File: src/rtl/food_tracker.sv
// Food consumer for the snake game: latches a legal food candidate, detects the
// head eating it, pulses eaten and keeps a saturating score.
module food_tracker #(
  parameter int SIZE    = 8,
  parameter int X_MIN   = 151,
  parameter int X_MAX   = 777,
  parameter int Y_MIN   = 42,
  parameter int Y_MAX   = 508,
  parameter int SCORE_W = 8
) (
  input  logic               clk1,
  input  logic               rst_n,
  input  logic               tick,
  input  logic               pause,
  input  logic [9:0]         xHead,
  input  logic [9:0]         yHead,
  input  logic [9:0]         xCand,
  input  logic [9:0]         yCand,
  output logic [9:0]         xFood,
  output logic [9:0]         yFood,
  output logic               food_valid,
  output logic               eaten,
  output logic [SCORE_W-1:0] score
);

  typedef enum logic [1:0] {LOAD, ARMED, EAT} state_t;

  localparam logic [10:0] SZ   = 11'(SIZE);
  localparam logic [9:0]  X_LO = 10'(X_MIN);
  localparam logic [9:0]  X_HI = 10'(X_MAX);
  localparam logic [9:0]  Y_LO = 10'(Y_MIN);
  localparam logic [9:0]  Y_HI = 10'(Y_MAX);

  state_t     state_reg, state_next;
  logic [9:0] hx, hy;
  logic       step;
  logic       cand_ok;
  logic       accept;
  logic       hit;

  // Sums are widened to 11 bits so coordinates near 1023 cannot wrap.
  function automatic logic ov(input logic [9:0] ax, input logic [9:0] ay,
                              input logic [9:0] bx, input logic [9:0] by);
    return ({1'b0, ax} + SZ > {1'b0, bx}) && ({1'b0, bx} + SZ > {1'b0, ax}) &&
           ({1'b0, ay} + SZ > {1'b0, by}) && ({1'b0, by} + SZ > {1'b0, ay});
  endfunction

  assign step    = tick & ~pause;
  assign cand_ok = (xCand >= X_LO) && (xCand <= X_HI) &&
                   (yCand >= Y_LO) && (yCand <= Y_HI) &&
                   !ov(xCand, yCand, hx, hy);

  always_comb begin
    state_next = state_reg;
    accept     = 1'b0;
    hit        = 1'b0;
    case (state_reg)
      LOAD: begin
        if (cand_ok) begin
          accept     = 1'b1;
          state_next = ARMED;
        end
      end
      ARMED: begin
        if (step && ov(xHead, yHead, xFood, yFood)) begin
          hit        = 1'b1;
          state_next = EAT;
        end
      end
      EAT:     state_next = LOAD;
      default: state_next = LOAD;
    endcase
  end

  always_ff @(posedge clk1 or negedge rst_n) begin
    if (!rst_n) begin
      state_reg  <= LOAD;
      hx         <= '0;
      hy         <= '0;
      xFood      <= '0;
      yFood      <= '0;
      food_valid <= 1'b0;
      eaten      <= 1'b0;
      score      <= '0;
    end else begin
      state_reg <= state_next;
      eaten     <= hit;
      if (step) begin
        hx <= xHead;
        hy <= yHead;
      end
      if (accept) begin
        xFood      <= xCand;
        yFood      <= yCand;
        food_valid <= 1'b1;
      end
      // Leaving EAT: food position is kept, only the valid flag drops.
      if (state_reg == EAT) begin
        food_valid <= 1'b0;
        if (score != {SCORE_W{1'b1}})
          score <= score + SCORE_W'(1);
      end
    end
  end

endmodule
File: config.mk
export PLATFORM = ihp-sg13g2
export DESIGN_NAME = food_tracker
export DESIGN_NICKNAME = d
export VERILOG_FILES = /design/src/rtl/food_tracker.sv
export SDC_FILE = /design/constraint.sdc
export NUM_CORES = 1
export LEC_CHECK = 0
export BUFFER_PORTS_ARGS = -buffer_cell sg13g2_buf_2
export CAP_MARGIN = 0
export CORE_MARGIN = 22
export CORE_UTILIZATION = 45
export CTS_BUF_LIST = sg13g2_buf_8
export DETAILED_ROUTE_END_ITERATION = 12
export PLACE_DENSITY = 0.65
export SKIP_LAST_GASP = 1
export SLEW_MARGIN = 20
export SYNTH_ARGS = -nofsm -noshare
export SYNTH_HDL_FRONTEND = slang
export SYNTH_SLANG_ARGS = --single-unit
File: constraint.sdc
create_clock -name clk1 -period 3.92 [get_ports clk1]
set_clock_uncertainty 0.15 [all_clocks]
set_input_delay 0.784 -clock clk1 [delete_from_list [all_inputs] [get_ports clk1]]
set_output_delay 0.784 -clock clk1 [all_outputs]
set_load 0.1 [all_outputs]
File: ihp-sg13g2_excerpts/config.mk
# From ihp-sg13g2/config.mk (excerpt)
# The design's config.mk overrides what is set with ?=.
export DONT_USE_CELLS += \
sg13g2_lgcp_1 \
sg13g2_sighold \
sg13g2_slgcp_1 \
sg13g2_dfrbp_2
export IO_PLACER_V ?= Metal2
export IO_PLACER_H ?= Metal3
export CORE_MARGIN ?= 17.5
export PLACE_DENSITY ?= 0.65
export MIN_ROUTING_LAYER    ?= Metal2
export MAX_ROUTING_LAYER    ?= Metal5
File: ihp-sg13g2_excerpts/tech.lef
# From ihp-sg13g2/lef/sg13g2_tech.lef (excerpt)
LAYER Metal2
  TYPE ROUTING ;
  DIRECTION VERTICAL ;
  PITCH 0.48 ;
  WIDTH 0.20 ;
END Metal2
LAYER Metal3
  TYPE ROUTING ;
  DIRECTION HORIZONTAL ;
  PITCH 0.42 ;
  WIDTH 0.20 ;
END Metal3
LAYER Metal4
  TYPE ROUTING ;
  DIRECTION VERTICAL ;
  PITCH 0.48 ;
  WIDTH 0.20 ;
END Metal4
LAYER Metal5
  TYPE ROUTING ;
  DIRECTION HORIZONTAL ;
  PITCH 0.42 ;
  WIDTH 0.20 ;
END Metal5
# From ihp-sg13g2/lef/sg13g2_stdcell.lef (excerpt)
SITE CoreSite
  CLASS CORE ;
  SIZE 0.48 BY 3.78 ;
END CoreSite
File: ihp-sg13g2_excerpts/setRC.tcl
# From ihp-sg13g2/setRC.tcl (excerpt)
# Resistance in kohm and capacitance in pF, per um of wire. Final timing uses extracted values instead.
set_layer_rc -layer Metal2 -resistance 2.53519E-03 -capacitance 1.69121E-04
set_layer_rc -layer Metal3 -resistance 1.54329E-03 -capacitance 1.82832E-04
set_layer_rc -layer Metal4 -resistance 6.31424E-04 -capacitance 1.66454E-04
set_layer_rc -layer Metal5 -resistance 6.84051E-04 -capacitance 8.57431E-05
set_wire_rc -signal -resistance 2.07259E-03 -capacitance 1.73072E-04
set_wire_rc -clock -resistance 2.48603E-03 -capacitance 1.44812E-04
File: ihp-sg13g2_excerpts/cells.lib
/* An excerpt, not the whole library; the values are those that the flow read. Cells: for some kinds
   of gate, the type with the most total area after synthesis of run 1. It also covers part of the
   worst setup path after synthesis of run 1. Delay tables are given for some arcs of that path, cut
   to the rows and columns near its slews and loads. Of an arc's conditions, only those that set its
   delay on the path are kept. Everything else is left out. */
/* ihp-sg13g2/lib/sg13g2_stdcell_typ_1p20V_25C.lib */
library (sg13g2_stdcell_typ_1p20V_25C) {
  delay_model : table_lookup;
  capacitive_load_unit (1,pf);
  leakage_power_unit : "1pW";
  time_unit : "1ns";
  voltage_unit : "1V";
  input_threshold_pct_fall : 50;
  input_threshold_pct_rise : 50;
  nom_temperature : 25;
  nom_voltage : 1.2;
  output_threshold_pct_fall : 50;
  output_threshold_pct_rise : 50;
  slew_lower_threshold_pct_fall : 20;
  slew_lower_threshold_pct_rise : 20;
  slew_upper_threshold_pct_fall : 80;
  slew_upper_threshold_pct_rise : 80;
  operating_conditions (sg13g2_stdcell_typ_1p20V_25C) {
    process : 1;
    temperature : 25;
    voltage : 1.2;
  }
  lu_table_template (TIMING_DELAY_7x7ds1) {
    variable_1 : input_net_transition;
    variable_2 : total_output_net_capacitance;
  }
  cell (sg13g2_a21oi_2) {
    area : 14.5152;
    pin (Y) {
      direction : "output";
      function : "!((A1*A2)+B1)";
      timing () {
        related_pin : "A2";
        timing_sense : negative_unate;
        timing_type : combinational;
        cell_fall (TIMING_DELAY_7x7ds1) {
          index_1 ("0.0186, 0.0966");
          index_2 ("0.001, 0.0468");
          values ( \
            "0.0407251, 0.137925", \
            "0.0687005, 0.175312" \
          );
        }
      }
    }
    pin (A1) {
      direction : "input";
      capacitance : 0.00581304;
    }
    pin (A2) {
      direction : "input";
      capacitance : 0.00608028;
    }
    pin (B1) {
      direction : "input";
      capacitance : 0.00564011;
    }
  }
  cell (sg13g2_and4_1) {
    area : 14.5152;
    pin (X) {
      direction : "output";
      function : "(A*B*C*D)";
      timing () {
        related_pin : "B";
        timing_sense : positive_unate;
        timing_type : combinational;
        cell_rise (TIMING_DELAY_7x7ds1) {
          index_1 ("0.0186, 0.0966, 0.174");
          index_2 ("0.001, 0.0234");
          values ( \
            "0.127583, 0.210797", \
            "0.157046, 0.240545", \
            "0.18056, 0.26552" \
          );
        }
      }
    }
    pin (A) {
      direction : "input";
      capacitance : 0.00236977;
    }
    pin (B) {
      direction : "input";
      capacitance : 0.00249579;
    }
    pin (C) {
      direction : "input";
      capacitance : 0.00249119;
    }
    pin (D) {
      direction : "input";
      capacitance : 0.00249915;
    }
  }
  cell (sg13g2_buf_16) {
    area : 45.36;
    pin (X) {
      direction : "output";
      function : "A";
      timing () {
        related_pin : "A";
        timing_sense : positive_unate;
        timing_type : combinational;
        cell_rise (TIMING_DELAY_7x7ds1) {
          index_1 ("0.0186, 0.0966");
          index_2 ("0.001, 0.3744");
          values ( \
            "0.0559696, 0.129942", \
            "0.09361, 0.168776" \
          );
        }
      }
    }
    pin (A) {
      direction : "input";
      capacitance : 0.0170499;
    }
  }
  cell (sg13g2_dfrbpq_1) {
    area : 48.9888;
    cell_leakage_power : 510.516;
    pin (Q) {
      direction : "output";
      function : "IQ";
    }
    pin (CLK) {
      direction : "input";
      capacitance : 0.00276968;
    }
    pin (D) {
      direction : "input";
      capacitance : 0.00141962;
    }
    pin (RESET_B) {
      direction : "input";
      capacitance : 0.00508666;
    }
    ff (IQ,IQN) {
      clear : "RESET_B'";
      clocked_on : "CLK";
      next_state : "D";
    }
  }
  cell (sg13g2_mux2_1) {
    area : 18.144;
    cell_leakage_power : 246.339;
    pin (X) {
      direction : "output";
      function : "(!S*A0)+(S*A1)";
      timing () {
        related_pin : "S";
        timing_sense : negative_unate;
        timing_type : combinational;
        when : "(A0 * !A1)";
        cell_fall (TIMING_DELAY_7x7ds1) {
          index_1 ("0.0186, 0.0966");
          index_2 ("0.001, 0.0234");
          values ( \
            "0.138607, 0.204684", \
            "0.171992, 0.237997" \
          );
        }
      }
    }
    pin (A0) {
      direction : "input";
      capacitance : 0.00278055;
    }
    pin (A1) {
      direction : "input";
      capacitance : 0.00288461;
    }
    pin (S) {
      direction : "input";
      capacitance : 0.00505031;
    }
  }
  cell (sg13g2_nand2_1) {
    area : 7.2576;
    cell_leakage_power : 81.2456;
    pin (Y) {
      direction : "output";
      function : "!(A*B)";
    }
    pin (A) {
      direction : "input";
      capacitance : 0.00288593;
    }
    pin (B) {
      direction : "input";
      capacitance : 0.00297812;
    }
  }
  cell (sg13g2_o21ai_1) {
    area : 9.072;
    cell_leakage_power : 126.64;
    pin (Y) {
      direction : "output";
      function : "!((A1+A2)*B1)";
    }
    pin (A1) {
      direction : "input";
      capacitance : 0.00337155;
    }
    pin (A2) {
      direction : "input";
      capacitance : 0.0033406;
    }
    pin (B1) {
      direction : "input";
      capacitance : 0.00320963;
    }
  }
}
# Word-level counts from Yosys, hierarchy flattened
# Cells that the tools add are included.
# word_totals
reg_bits,52
input_bits,44
output_inout_bits,30
elab_cells,61
# op_classes
n_addsub,9
magnitude_cmp,12
n_eq_ne,5
mux,9
bitwise_logic,2
reduce_logical,16
# ops
operator,count
"10-bit by 4-bit adder with 11-bit output, second input constant",8
11-bit by 10-bit greater-than comparator with 1-bit output,8
1-bit logical AND,11
"10-bit by 6-bit >= comparator with 1-bit output, second input constant",1
"10-bit by 8-bit >= comparator with 1-bit output, second input constant",1
"10-bit <= comparator, second input constant",1
"10-bit by 9-bit <= comparator with 1-bit output, second input constant",1
"8-bit by 1-bit adder with 8-bit output, second input constant",1
"8-bit inequality test, second input constant",1
1-bit 2-to-1 mux,6
2-bit 2-to-1 mux,2
"2-bit inequality test, second input constant",2
2-bit case mux with 2 select lines,1
2-bit AND reduction,2
"2-bit by 1-bit == test with 1-bit output, second input constant",1
"2-bit == test, second input constant",1
2-bit logical NOT,1
2-bit nonzero test,1
1-bit AND,1
1-bit logical NOT,1
1-bit NOT,1

# Logic depth before layout (Yosys ltp)
# Gate-level depths: netlist of run 1.
# logic_depth
depth_word,11
mapped_depth,13
mapped_depth_nobuf,9

# Worst setup path after synthesis of run 1
# OpenSTA, ideal clock, no wires.
# synth_path
kind,input port to flip-flop
start,input yCand[4]
end,register yFood[6]
setup_time_ns,0.127
t_arrival_ns,2.169
t_required_ns,3.643
slack_ns,1.474
path_stages,13
path_buffers,4
path_cell_list,buf_8 > and4_1 > buf_8 > and2_2 > a21oi_2 > or4_1 > a21oi_2 > a21o_2 > and4_1 > a21o_2 > buf_8 > buf_16 > mux2_1
# synth_via
elab_chain_len,8
elab_cells_between_ends,13
cone_classes,add/sub: 1; order compare: 4; mux: 2; reduce/logical: 6
# synth_lines
item,line_no,rtl
start: declaration,18,"input logic [9:0] yCand,"
10-bit by 4-bit adder with 11-bit output,45,"({1'b0, ay} + SZ > {1'b0, by}) && ({1'b0, by} + SZ > {1'b0, ay});"
11-bit by 10-bit greater-than comparator with 1-bit output,45,
1-bit logical AND,44,"return ({1'b0, ax} + SZ > {1'b0, bx}) && ({1'b0, bx} + SZ > {1'b0, ax}) &&"
1-bit logical AND,45,
1-bit logical NOT,51,"!ov(xCand, yCand, hx, hy);"
1-bit logical AND (*),50,(yCand >= Y_LO) && (yCand <= Y_HI) &&
1-bit 2-to-1 mux (*),59,if (cand_ok) begin
1-bit 2-to-1 mux (*),57,case (state_reg)
end signal: assignment,94,yFood <= yCand;
end: declaration,20,"output logic [9:0] yFood,"
# Mark *: on every way between the ends. The rest lies on a longest branch, timed or not.
# A chain may end at the register's enable or synchronous reset.

# Worst setup path in the final report of run 1
# layout_path
start,input xCand[5]
end,register yFood[1]
# layout_via
elab_chain_len,9
elab_cells_between_ends,15
cone_classes,add/sub: 1; order compare: 4; mux: 2; reduce/logical: 8
# layout_lines
item,line_no,rtl
start: declaration,17,"input logic [9:0] xCand,"
10-bit by 4-bit adder with 11-bit output,44,
11-bit by 10-bit greater-than comparator with 1-bit output,44,
1-bit logical AND (2 in series),44,
1-bit logical AND,45,
1-bit logical NOT,51,
1-bit logical AND (*),50,
1-bit 2-to-1 mux (*),59,
1-bit 2-to-1 mux (*),57,
# Marked as above.

# Use of the excerpt's cells after synthesis of run 1
# synth_cells_by_type
cell_type,count,area_um2
dfrbpq_1,52,2547.4
o21ai_1,69,626.0
mux2_1,31,562.5
nand2_1,49,355.6
buf_16,3,136.1
and4_1,7,101.6
a21oi_2,2,29.0
other types (31),391,3927.8
total,604,8286.0

# Cell delays on the worst setup path before layout of run 1
# OpenSTA, ideal clock, no wires.
# synth_launch
kind,input port to flip-flop
port_arrival_ns,0.7840
# synth_arcs
cell_type,pins,edge_in_out,in_slew_ns,fanout,load_cap_pF,cell_delay_ns,t_out_ns
buf_8,A -> X,rise -> rise,0.0000,9,0.0315,0.0587,0.8427
and4_1,B -> X,rise -> rise,0.0283,1,0.0087,0.1599,1.0026
buf_8,A -> X,rise -> rise,0.0606,4,0.0139,0.0813,1.0840
and2_2,B -> X,rise -> rise,0.0226,3,0.0128,0.1082,1.1922
a21oi_2,A2 -> Y,rise -> fall,0.0448,1,0.0026,0.0536,1.2457
or4_1,A -> X,fall -> fall,0.0307,1,0.0055,0.2079,1.4536
a21oi_2,B1 -> Y,fall -> rise,0.0501,1,0.0029,0.0564,1.5100
a21o_2,A1 -> X,rise -> rise,0.0434,1,0.0026,0.1010,1.6109
and4_1,D -> X,rise -> rise,0.0250,1,0.0029,0.1489,1.7598
a21o_2,A1 -> X,rise -> rise,0.0386,1,0.0087,0.1090,1.8688
buf_8,A -> X,rise -> rise,0.0368,4,0.0448,0.0819,1.9507
buf_16,A -> X,rise -> rise,0.0363,10,0.0510,0.0744,2.0252
mux2_1,S -> X,rise -> fall,0.0274,1,0.0014,0.1436,2.1688
# synth_capture
t_arrival_ns,2.1688
t_required_ns,3.6433
slack_ns,1.4745

==> impl_summary.log, run 1 <==
INFO  metric most-common-layout-cells = buf_2 (73), o21ai_1 (69), dfrbpq_1 (52)
INFO  metric fanout_violations = 0
INFO  metric cts_bufs_inserted = 9
INFO  metric powerDensity = 267 nW/um^2
INFO  metric num_tap_cells = 0
INFO  metric final_common_cell = buf_2
INFO  metric cellLeakagePower = 0.608 uW
INFO  metric hold_path_class = reg2reg
INFO  metric worstReg2RegEnd = yFood[1]
INFO  metric largest_net_degree_at_the_start_of_global_routing = 9
INFO  metric layout.nets = 722
INFO  metric path_max_fanout = 8
INFO  metric routed_wl = 17300 um
INFO  metric syn_avg_cell_area = 13.7 um^2
INFO  metric gr-total-overflow = 0
INFO  metric ys_seq_elements = 52
INFO  metric postSynthCellCount = 604
INFO  metric rsz0062_at_grt = no
INFO  metric tritoncts_num_sinks = 52
INFO  metric route.antenna.remaining_nets = 0
INFO  metric timing.critical_path.to = yFood[1]
INFO  metric antenna_cells = 0
INFO  metric start_util = 46.3%
INFO  metric floorplan.die.width = 180 um
INFO  metric grt_util_all_layers = 7.25%
INFO  metric cp.required = 3.83 ns
INFO  metric crit_path_end_kind = flop
INFO  metric setup_viol_count_final = 0
INFO  metric regToRegSetupSlack = 1.71 ns
INFO  metric post_cts_hold_buffer_count = 0
INFO  metric storage_cell_area = 2550 um^2
INFO  metric detail_route.iter0.violations = 325
INFO  metric total_of_warnings_raised_by_yosys = 1
INFO  metric die_y = 180 um
INFO  metric fillers = 1115
INFO  metric fin_tns_setup = 0 ns
INFO  metric worst_pin_slew = 0.344 ns
INFO  metric hpwl = 14000 um
INFO  metric crit_start = xCand[5]
INFO  metric timing.final.max_slew_violations = 0
INFO  metric slew_headroom = 86.3%
INFO  metric mappedNetlistArea = 8290 um^2
INFO  metric grt_antenna_before_repair = 0
INFO  metric wl_per_cell = 25.5 um
INFO  metric cell_at_the_root_of_the_clock_tree = buf_8
INFO  metric number_of_buffers_between_clock_root_and_the_deepest_sink = 2
INFO  metric post_route_cells_drive_above_1_share = 14.0%
INFO  metric detailroute.via_count = 4396
INFO  metric design.die.area = 32300 um^2
INFO  metric clock.fmax = 375 MHz
INFO  metric worst_path_max_delay_cell = buf_1
INFO  metric slowest_delay = 0.24 ns
INFO  metric cp_data_arrival_time = 2.58 ns
INFO  metric timing.final.crit_period = 2.67 ns
INFO  metric io_pins = 74
INFO  metric final_hold_violations = 0
INFO  metric worst_path_most_repeated_cell = buf_1
INFO  metric cts_tree = done
INFO  metric post-cts-setup-buffers = 0
INFO  metric placedCellCount = 667
INFO  metric core.rowCount = 35
INFO  metric via_per_inst = 6.46
INFO  metric dr.pass1.iters = 4
INFO  metric run_status = completed
INFO  metric total_of_cells_resized_after_clock_tree_synthesis = 0
INFO  metric final_routed_drc_violation_total = 0
INFO  metric irDropWorstVdd = 3420 uV
INFO  metric synth_fp_nets = 648
INFO  metric areaGrowthSynthToFinish = 5.56%
INFO  metric first_global_vias = 4304
INFO  metric gpl.final_weighted_congestion = 0.532
INFO  metric io_buffers = 73
INFO  metric post_layout_nonfiller_instances = 680
INFO  metric wire_length_of_the_first_global_routing_pass = 27100 um
INFO  metric cp_cell_instances = buf_2 -> buf_1 -> nand4_1 -> nor2_1 -> nand2_1 -> a22oi_1 -> nand3_1 -> a21oi_1 -> and4_1 -> a21o_2 -> buf_1 -> mux2_2
INFO  metric worstSkewPairLatency = 0.18 ns
INFO  metric htreeDepth = 3
INFO  metric path_clk_slew = 0.03 ns
INFO  metric timing.reg2reg.worst_path_depth = 10
INFO  metric floorplan.core_area = 17900 um^2
INFO  metric drv_cap = 0
INFO  metric area_taken_by_multi_input_logic_gates = 4830 um^2
INFO  metric timing.rr.start = hy[0]
INFO  metric critical_path_class = in2reg
INFO  metric sequential_fraction_of_the_synthesis_area = 30.7%
INFO  metric period_share = 68.1%
INFO  metric startpoint_type = primary input
INFO  metric synth.distinct_cells = 38
[metal layers]
metal	vias to the layer above	wire (um)	global-route usage [%]
Metal1	2277	-	-
Metal2	2015	9320	19.0
Metal3	104	7550	11.0
Metal4	0	458	0
Metal5	-	0	0
[critical path, delay by kind of cell]
kind | cells | cell delay [ns]
multiplexers | 1 | 0.23
AND/OR/NAND/NOR | 5 | 0.74
buffers and inverters | 3 | 0.46
AO/OA/AOI/OAI | 3 | 0.36
[how the worst min path moves through the flow]
| stage | startpoint | to | slack (ns) | cells past startpoint |
|---|---|---|---|---|
| 2_1_floorplan | hy[1] | hy[1] | 0.14 | 2 |
| 3_3_place_gp | score[2] | score[2] | 0.13 | 1 |
| 3_5_place_dp | score[5] | score[5] | 0.14 | 1 |
| 4_1_cts | food_valid | food_valid | 0.15 | 2 |
| 5_1_grt | score[2] | score[2] | 0.16 | 1 |
| 6_report | score[2] | score[2] | 0.14 | 1 |
[kinds of logic after synthesis]
family / share of synthesized area [%]
buffers and inverters: 11.0
XOR/XNOR: 4.03
AND/OR/NAND/NOR: 29.3
flip-flops: 30.7
AO/OA/AOI/OAI: 17.7
multiplexers: 7.27
[Yosys cell counts, drive strengths merged]
| cell | number | area (um^2) |
|---|---|---|
| nand3 | 25 | 227 |
| dfrbpq | 52 | 2550 |
| or4 | 3 | 43.5 |
| nand2b | 39 | 365 |
| and4 | 7 | 102 |
| nor3 | 20 | 181 |
| mux2 | 33 | 602 |
| a221oi | 17 | 247 |
| nor2b | 25 | 227 |
| a21o | 8 | 105 |
| or2 | 10 | 90.7 |
| a21oi | 41 | 383 |
| or3 | 4 | 50.8 |
| and2 | 15 | 138 |
| nor4 | 9 | 109 |
| nand3b | 3 | 38.1 |
| nand4 | 10 | 109 |
| and3 | 4 | 50.8 |
| xor2 | 7 | 102 |
| nor2 | 44 | 327 |
| xnor2 | 16 | 232 |
| nand2 | 50 | 367 |
| buf | 52 | 740 |
| inv | 31 | 169 |
| a22oi | 10 | 108 |
| o21ai | 69 | 626 |
[where the power goes]
group	internal, uW	switching, uW	total, uW
Sequential	890	117	1010
Clock	172	134	307
Combinational	340	680	1020
Total	1400	932	2330
[per-stage QoR]
step | util, % | hold WS, ns | setup WS, ns | area [um^2] | total power, uW
finish | 48.8 | 0.143 | 1.25 | 8750 | 2330
global route | 48.8 | 0.157 | 1.08 | 8750 | 2450
CTS | 48.8 | 0.147 | 1.27 | 8750 | 2340
detailed placement | 47.5 | 0.135 | 1.07 | 8510 | 2030
global placement | 47.5 | 0.128 | 1.15 | 8510 | 2010
floorplan | - | 0.139 | 1.47 | 8290 | 1840
[cell type report]
type	count	area share, %
flip-flops and latches	52	29.1
clock inverters	4	0.249
repair buffers	115	11.1
multi-input cells	469	55.2
inverters	31	1.93
clock buffers	9	2.43
Note: power is estimated with default switching activity, not from simulation.
==> run 2: changes to the inputs <==
--- a/config.mk
+++ b/config.mk
@@ -5,13 +5,14 @@
 export SDC_FILE = /design/constraint.sdc
 export NUM_CORES = 1
 export LEC_CHECK = 0
+export ABC_AREA = 1
 export BUFFER_PORTS_ARGS = -buffer_cell sg13g2_buf_2
 export CAP_MARGIN = 0
 export CORE_MARGIN = 22
 export CORE_UTILIZATION = 45
 export CTS_BUF_LIST = sg13g2_buf_8
 export DETAILED_ROUTE_END_ITERATION = 12
-export PLACE_DENSITY = 0.65
+export PLACE_DENSITY = 0.69
 export SKIP_LAST_GASP = 1
 export SLEW_MARGIN = 20
 export SYNTH_ARGS = -nofsm -noshare
==> constraint.sdc (replaced) <==
create_clock -name clk1 -period 2.25 [get_ports clk1]
set_clock_uncertainty 0.15 [all_clocks]
set_input_delay 0.45 -clock clk1 [delete_from_list [all_inputs] [get_ports clk1]]
set_output_delay 0.45 -clock clk1 [all_outputs]
set_load 0.1 [all_outputs]
==> impl_summary.log, run 2 <==
INFO  metric run_status = completed (unchanged)
INFO  metric syn_avg_cell_area = 12.2 um^2 (was 13.7 um^2)
INFO  metric yosys_most_used_dff = dfrbpq_1 (unchanged)
INFO  metric total_of_cells_resized_after_clock_tree_synthesis = 0 (unchanged)
INFO  metric number_of_buffers_between_clock_root_and_the_deepest_sink = 2 (unchanged)
INFO  metric cp_data_arrival_time = 1.88 ns (was 2.58 ns)
INFO  metric io_pins = 74 (unchanged)
INFO  metric htreeDepth = 3 (unchanged)
INFO  metric ys_seq_elements = 52 (unchanged)
INFO  metric synth_largest_type_area_fraction = 34.5% (was 30.7%)
INFO  metric layout.nets = 735 (was 722)
INFO  metric grt_util_all_layers = 7.13% (was 7.25%)
INFO  metric sequential_fraction_of_the_synthesis_area = 34.5% (was 30.7%)
INFO  metric grt_antenna_before_repair = 0 (unchanged)
INFO  metric gpl.final_weighted_congestion = 0.520 (was 0.532)
INFO  metric cp_cell_instances = buf_2 -> nand2_2 -> nor2_1 -> nand2_2 -> nor3_1 -> nor2_1 -> a22oi_1 -> nor2b_1 -> nor2b_2 -> nand2_2 -> nand2_2 -> buf_2 -> nand2_2 -> nand2_1 (was buf_2 -> buf_1 -> nand4_1 -> nor2_1 -> nand2_1 -> a22oi_1 -> nand3_1 -> a21oi_1 -> and4_1 -> a21o_2 -> buf_1 -> mux2_2)
INFO  metric post_route_cells_drive_above_1_share = 17.0% (was 14.0%)
INFO  metric yosys-mux-area-fraction = 0.983% (was 7.27%)
INFO  metric cts_bufs_inserted = 9 (unchanged)
INFO  metric first_global_vias = 3994 (was 4304)
INFO  metric route.antenna.remaining_nets = 0 (unchanged)
INFO  metric post_layout_nonfiller_instances = 693 (was 680)
INFO  metric most_used_standard_cell_by_instance_count_after_synthesis = nand2_1 (was o21ai_1)
INFO  metric fin_tns_setup = 0 ns (unchanged)
INFO  metric startpoint_type = primary input (unchanged)
INFO  metric cell_at_the_root_of_the_clock_tree = buf_8 (unchanged)
INFO  metric rsz0062_at_grt = no (unchanged)
INFO  metric irDropWorstVdd = 12000 uV (was 3420 uV)
INFO  metric setup_viol_count_final = 0 (unchanged)
INFO  metric tritoncts_num_sinks = 52 (unchanged)
INFO  metric synth_comb_area_leader = simple AND/OR/NAND/NOR gates (unchanged)
INFO  metric largest_net_degree_at_the_start_of_global_routing = 9 (unchanged)
INFO  metric core.rowCount = 33 (was 35)
INFO  metric post-cts-setup-buffers = 0 (unchanged)
INFO  metric total_of_warnings_raised_by_yosys = 1 (unchanged)
INFO  metric hold_depth = 1 (unchanged)
INFO  metric synth-xor-area-share = 8.45% (was 4.03%)
INFO  metric cts_tree = done (unchanged)
INFO  metric gr-total-overflow = 0 (unchanged)
INFO  metric synth_commonest_cells = nand2_1 (129), inv_1 (78), nor2_1 (68) (was o21ai_1 (69), dfrbpq_1 (52), nand2_1 (49))
INFO  metric layout.core_utilization = 51.7% (was 48.8%)
INFO  metric synth_fp_nets = 647 (was 648)
INFO  metric areaGrowthSynthToFinish = 11.4% (was 5.56%)
INFO  metric via_per_inst = 5.76 (was 6.46)
INFO  metric timing.final.crit_period = 1.97 ns
INFO  metric synthesized_area_fraction_occupied_by_ao_oa_aoi_and_oai_cells = 11.1% (was 17.7%)
INFO  metric final_routed_drc_violation_total = 0 (unchanged)
INFO  metric postSynthCellCount = 603 (was 604)
INFO  metric floorplan.core_area = 15900 um^2 (was 17900 um^2)
INFO  metric area_taken_by_multi_input_logic_gates = 4150 um^2 (was 4830 um^2)
INFO  metric floorplan.die.width = 172 um (was 180 um)
INFO  metric io_buffers = 73 (unchanged)
INFO  metric design.die.area = 29600 um^2 (was 32300 um^2)
INFO  metric storage_cell_area = 2550 um^2 (unchanged)
INFO  metric detail_route.iter0.violations = 175 (was 325)
INFO  metric num_tap_cells = 0 (unchanged)
INFO  metric final_common_cell = nand2_1 (was buf_2)
INFO  metric hpwl = 12700 um (was 14000 um)
INFO  metric path_max_fanout = 8 (unchanged)
INFO  metric timing.reg2reg.worst_path_depth = 15 (was 10)
INFO  metric critical_path_class = in2reg (unchanged)
INFO  metric path_clk_slew = 0.03 ns (about the same)
INFO  metric dr.pass1.iters = 4 (unchanged)
INFO  metric synth.distinct_cells = 28 (was 38)
INFO  metric worstSkewPairLatency = 0.18 ns (about the same)
INFO  metric slowest_delay = 0.15 ns (was 0.24 ns)
INFO  metric simple_gate_portion_of_the_synthesized_area = 35.6% (was 29.3%)
INFO  metric crit_path_end_kind = flop (unchanged)
INFO  metric cellLeakagePower = 0.515 uW (was 0.608 uW)
INFO  metric synth_top_cells_by_area = dfrbpq_1 (34%), nand2_1 (13%), xnor2_1 (7.1%) (was dfrbpq_1 (31%), o21ai_1 (7.6%), mux2_1 (6.8%))
INFO  metric clock.fmax = 507 MHz
INFO  metric detailroute.via_count = 3990 (was 4396)
INFO  metric synth_top_area_cell = dfrbpq_1 (unchanged)
INFO  metric final_hold_violations = 0 (unchanged)
INFO  metric start_util = 46.4% (was 46.3%)
INFO  metric worst_pin_slew = 0.262 ns (was 0.344 ns)
INFO  metric routed_wl = 15200 um (was 17300 um)
INFO  metric wl_per_cell = 21.9 um (was 25.5 um)
INFO  metric period_share = 87.7%
INFO  metric most-common-layout-cells = nand2_1 (129), inv_1 (82), buf_2 (75) (was buf_2 (73), o21ai_1 (69), dfrbpq_1 (52))
INFO  metric die_y = 172 um (was 180 um)
INFO  metric fillers = 973 (was 1115)
INFO  metric fanout_violations = 0 (unchanged)
INFO  metric hold_path_class = reg2reg (unchanged)
INFO  metric mappedNetlistArea = 7390 um^2 (was 8290 um^2)
INFO  metric slew_headroom = 89.5% (was 86.3%)
INFO  metric cp.required = 2.15 ns (was 3.83 ns)
INFO  metric placedCellCount = 680 (was 667)
INFO  metric worst_path_most_repeated_cell = nand2_2 (was buf_1)
INFO  metric powerDensity = 471 nW/um^2 (was 267 nW/um^2)
INFO  metric wire_length_of_the_first_global_routing_pass = 24100 um (was 27100 um)
INFO  metric antenna_cells = 0 (unchanged)
INFO  metric drv_cap = 0 (unchanged)
INFO  metric timing.final.max_slew_violations = 0 (unchanged)
INFO  metric worst_path_max_delay_cell = nor3_1 (was buf_1)
INFO  metric post_cts_hold_buffer_count = 0 (unchanged)
INFO  metric whs = 0.149 ns (was 0.143 ns)
-- run 2: cell types whose count changed in the layout (fill, tap and decap cells not counted), moves of 17 or more --
cell,before,now
xnor2_1,16,36
nor2_1,42,68
nand2b_1,37,13
a221oi_1,17,0
mux2_1,31,4
nand2_2,1,25
nand2_1,49,129
o21ai_1,69,27
inv_1,35,82
buf_1,42,19
-- run 2: cells by family (layout without fill, tap and decap cells) --
logic type / Yosys count / in the layout
buf+inv: 98 / 188
simple gates: 320 / 320
compound gates: 86 / 86
flops: 52 / 52
mux: 4 / 4
xor+xnor: 43 / 43
-- run 2: worst paths after layout --
path	start	to	slack, ns
max in group asynchronous	rst_n	xFood[0]	1.07
min in group asynchronous	rst_n	state_reg[0]	0.37
worst max register to register	hx[3]	xFood[4]	0.36
worst min register to register	score[4]	score[4]	0.15
worst max-delay path	xCand[3]	xFood[4]	0.28
worst min-delay path	score[4]	score[4]	0.15
-- run 2: critical path: cells and delay by family --
family,cells,cell delay (ns)
buffers and inverters,2,0.24
and+or+nand+nor,11,1.08
AOI/OAI and AO/OA,1,0.09
-- run 2: layout make-up --
type | instances | area share [%]
multi-input combinational | 453 | 50.5
sequential | 52 | 31.0
timing repair buffer | 97 | 10.6
inverter | 78 | 5.16
clock buffer | 9 | 2.58
clock inverter | 4 | 0.265
-- run 2: routing by layer --
metal / vias up / part of all wire, % / wire [um] / GRT usage (%)
Metal1: 2143 / - / - / -
Metal2: 1768 / 52 / 7900 / 17.9
Metal3: 77 / 45 / 6780 / 11.4
Metal4: 2 / 3.0 / 448 / 0
Metal5: - / 0.26 / 39 / 0
-- run 2: stage by stage --
step	total power (uW)	area [um^2]	setup WS [ns]
detailed placement	3370	8000	0.110
floorplan	3000	7390	0.380
global placement	3330	8000	0.179
global route	4090	8230	0.142
finish	3880	8230	0.278
CTS	3910	8230	0.295
-- run 2: power by group --
group | switching (uW) | internal [uW] | total (uW)
registers | 187 | 1550 | 1730
clock network | 228 | 300 | 528
logic | 1140 | 474 | 1620
total | 1560 | 2320 | 3880
==> run 3: changes to the inputs <==
--- a/config.mk
+++ b/config.mk
@@ -12,7 +12,7 @@
 export CORE_UTILIZATION = 45
 export CTS_BUF_LIST = sg13g2_buf_8
 export DETAILED_ROUTE_END_ITERATION = 12
-export PLACE_DENSITY = 0.69
+export PLACE_DENSITY = 0.66
 export SKIP_LAST_GASP = 1
 export SLEW_MARGIN = 20
 export SYNTH_ARGS = -nofsm -noshare
==> constraint.sdc (replaced) <==
create_clock -name clk1 -period 2.5 [get_ports clk1]
set_clock_uncertainty 0.15 [all_clocks]
set_input_delay 0.5 -clock clk1 [delete_from_list [all_inputs] [get_ports clk1]]
set_output_delay 0.5 -clock clk1 [all_outputs]
set_load 0.1 [all_outputs]
==> impl_summary.log, run 3 (synthesized netlist as in run 2, its figures left out) <==
INFO  metric gpl.final_weighted_congestion = 0.518 (was 0.520)
INFO  metric total_of_cells_resized_after_clock_tree_synthesis = 0 (unchanged)
INFO  metric clock.fmax = 474 MHz
INFO  metric largest_net_degree_at_the_start_of_global_routing = 9 (unchanged)
INFO  metric cell_at_the_root_of_the_clock_tree = buf_8 (unchanged)
INFO  metric via_per_inst = 5.59 (was 5.76)
INFO  metric route.antenna.remaining_nets = 0 (unchanged)
INFO  metric routed_wl = 15000 um (was 15200 um)
INFO  metric post_route_cells_drive_above_1_share = 16.3% (was 17.0%)
INFO  metric startpoint_type = primary input (unchanged)
INFO  metric post_cts_hold_buffer_count = 0 (unchanged)
INFO  metric hpwl = 12500 um (was 12700 um)
INFO  metric cellLeakagePower = 0.515 uW (about the same)
INFO  metric fanout_violations = 0 (unchanged)
INFO  metric hold_path_class = reg2reg (unchanged)
INFO  metric internal_power = 2080 uW (was 2320 uW)
INFO  metric path_max_fanout = 8 (unchanged)
INFO  metric detail_route.iter0.violations = 176 (was 175)
INFO  metric final_common_cell = nand2_1 (unchanged)
INFO  metric final_hold_violations = 0 (unchanged)
INFO  metric rsz0062_at_grt = no (unchanged)
INFO  metric dr.pass1.iters = 4 (unchanged)
INFO  metric floorplan.core_area = 15900 um^2 (unchanged)
INFO  metric pwr-share-seq = 45.0% (was 44.7%)
INFO  metric io_buffers = 73 (unchanged)
INFO  metric drv_cap = 0 (unchanged)
INFO  metric post-cts-setup-buffers = 0 (unchanged)
INFO  metric cts_tree = done (unchanged)
INFO  metric start_util = 46.4% (unchanged)
INFO  metric timing.final.max_slew_violations = 0 (unchanged)
INFO  metric worst_path_most_repeated_cell = nand2_2 (unchanged)
INFO  metric floorplan.die.width = 172 um (unchanged)
INFO  metric cts_bufs_inserted = 9 (unchanged)
INFO  metric gr-total-overflow = 0 (unchanged)
INFO  metric design.die.area = 29600 um^2 (unchanged)
INFO  metric power.combinational.fraction = 41.3% (was 41.7%)
INFO  metric grt.metal4_usage = 0% (unchanged)
INFO  metric setup_viol_count_final = 0 (unchanged)
INFO  metric most-common-layout-cells = nand2_1 (129), inv_1 (82), buf_2 (73) (was nand2_1 (129), inv_1 (82), buf_2 (75))
INFO  metric number_of_buffers_between_clock_root_and_the_deepest_sink = 2 (unchanged)
INFO  metric path_clk_slew = 0.03 ns (about the same)
INFO  metric wl_per_cell = 21.6 um (was 21.9 um)
INFO  metric fin_total_pwr = 3470 uW (was 3880 uW)
INFO  metric run_status = completed (unchanged)
INFO  metric detailroute.via_count = 3876 (was 3990)
INFO  metric core.rowCount = 33 (unchanged)
INFO  metric global_route.usage.metal2 = 18.2% (was 17.9%)
INFO  metric grt_util_all_layers = 7.07% (was 7.13%)
INFO  metric net_sw_share = 40.0% (was 40.1%)
INFO  metric worst_pin_slew = 0.299 ns (was 0.262 ns)
INFO  metric powerDensity = 423 nW/um^2 (was 471 nW/um^2)
INFO  metric layout.nets = 736 (was 735)
INFO  metric worstSkewPairLatency = 0.17 ns (was 0.18 ns)
INFO  metric antenna_cells = 0 (unchanged)
INFO  metric critical_path_class = in2reg (unchanged)
INFO  metric cp.required = 2.41 ns (was 2.15 ns)
INFO  metric cp_cell_instances = buf_2 -> nand2_2 -> nor2_1 -> nand2_2 -> nor3_1 -> nor2_1 -> a22oi_1 -> nor2b_1 -> nor2b_2 -> nand2_2 -> nand2_2 -> buf_1 -> nand2_1 -> nand2_1 (was buf_2 -> nand2_2 -> nor2_1 -> nand2_2 -> nor3_1 -> nor2_1 -> a22oi_1 -> nor2b_1 -> nor2b_2 -> nand2_2 -> nand2_2 -> buf_2 -> nand2_2 -> nand2_1)
INFO  metric final_routed_drc_violation_total = 0 (unchanged)
INFO  metric tritoncts_num_sinks = 52 (unchanged)
INFO  metric crit_path_end_kind = flop (unchanged)
INFO  metric timing.final.crit_period = 2.11 ns
INFO  metric wire_length_of_the_first_global_routing_pass = 24100 um (about the same)
INFO  metric htreeDepth = 3 (unchanged)
INFO  metric worst_path_max_delay_cell = buf_1 (was nor3_1)
INFO  metric grt_antenna_before_repair = 0 (unchanged)
INFO  metric fin_tns_setup = 0 ns (unchanged)
INFO  metric areaGrowthSynthToFinish = 11.1% (was 11.4%)
INFO  metric irDropWorstVdd = 13800 uV (was 12000 uV)
INFO  metric slew_headroom = 88.1% (was 89.5%)
INFO  metric globalRoute.busiestLayer = Metal2 (unchanged)
INFO  metric period_share = 84.4%
INFO  metric slowest_delay = 0.21 ns (was 0.15 ns)
INFO  metric num_tap_cells = 0 (unchanged)
INFO  metric cp_data_arrival_time = 2.02 ns (was 1.88 ns)
INFO  metric die_y = 172 um (unchanged)
INFO  metric first_global_vias = 3993 (was 3994)
INFO  metric groute.layer.metal3.usage = 11.0% (was 11.4%)
INFO  metric clock_power_share = 13.7% (was 13.6%)
INFO  metric io_pins = 74 (unchanged)
INFO  metric p_switching = 1390 uW (was 1560 uW)
==> run 3: changes by cell type in the layout (fill, tap and decap cells not counted), sizes merged <==
cell | previous run | this run
buf | 106 | 107
==> run 3: worst max-delay path: cells and delay by family <==
kind                   cells  cell delay (ns)
and+or+nand+nor           11             1.12
buffers and inverters      2             0.31
AOI/OAI and AO/OA          1             0.09
==> run 3: worst paths after layout <==
kind / from / to / slack, ns / cells past startpoint
max: xCand[4] / yFood[0] / 0.39 / 14
min: score[4] / score[4] / 0.15 / 1
max reg2reg: hx[3] / yFood[0] / 0.49 / 15
min reg2reg: score[4] / score[4] / 0.15 / 1
max in group asynchronous: rst_n / yFood[1] / 1.29 / 3
min in group asynchronous: rst_n / state_reg[0] / 0.38 / 1
==> run 3: area by class of cell <==
cell class / count / area (um^2)
clock inverter: 4 / 21.8
multi-input combinational: 453 / 4150
inverter: 78 / 425
sequential: 52 / 2550
fill: 981 / 7720
timing repair buffer: 98 / 844
clock buffer: 9 / 212
==> run 3: power by group through the flow <==
| stage | combinational (uW) | clock, uW | sequential, uW |
|---|---|---|---|
| global placement | 1420 | 0 | 1570 |
| finish | 1430 | 476 | 1560 |
| global route | 1570 | 512 | 1590 |
| CTS | 1450 | 488 | 1570 |
| floorplan | 667 | 0 | 2030 |
| detailed placement | 1440 | 0 | 1570 |
==> run 3: routing by layer <==
layer	routed length (um)	vias to the layer above
Metal1	-	2148
Metal2	8230	1688
Metal3	6510	40
Metal4	223	0
Metal5	0	-
==> run 3: metrics by stage <==
stage / hold slack [ns] / instance area [um^2] / utilization [%] / setup WS (ns) / std cells
3_3_place_gp: 0.134 / 7970 / 50.0 / 0.311 / 681
2_1_floorplan: 0.139 / 7390 / - / 0.630 / 603
5_1_grt: 0.171 / 8200 / 51.5 / 0.237 / 694
6_report: 0.150 / 8200 / 51.5 / 0.390 / 694
4_1_cts: 0.156 / 8200 / 51.5 / 0.421 / 694
3_5_place_dp: 0.145 / 7970 / 50.0 / 0.228 / 681
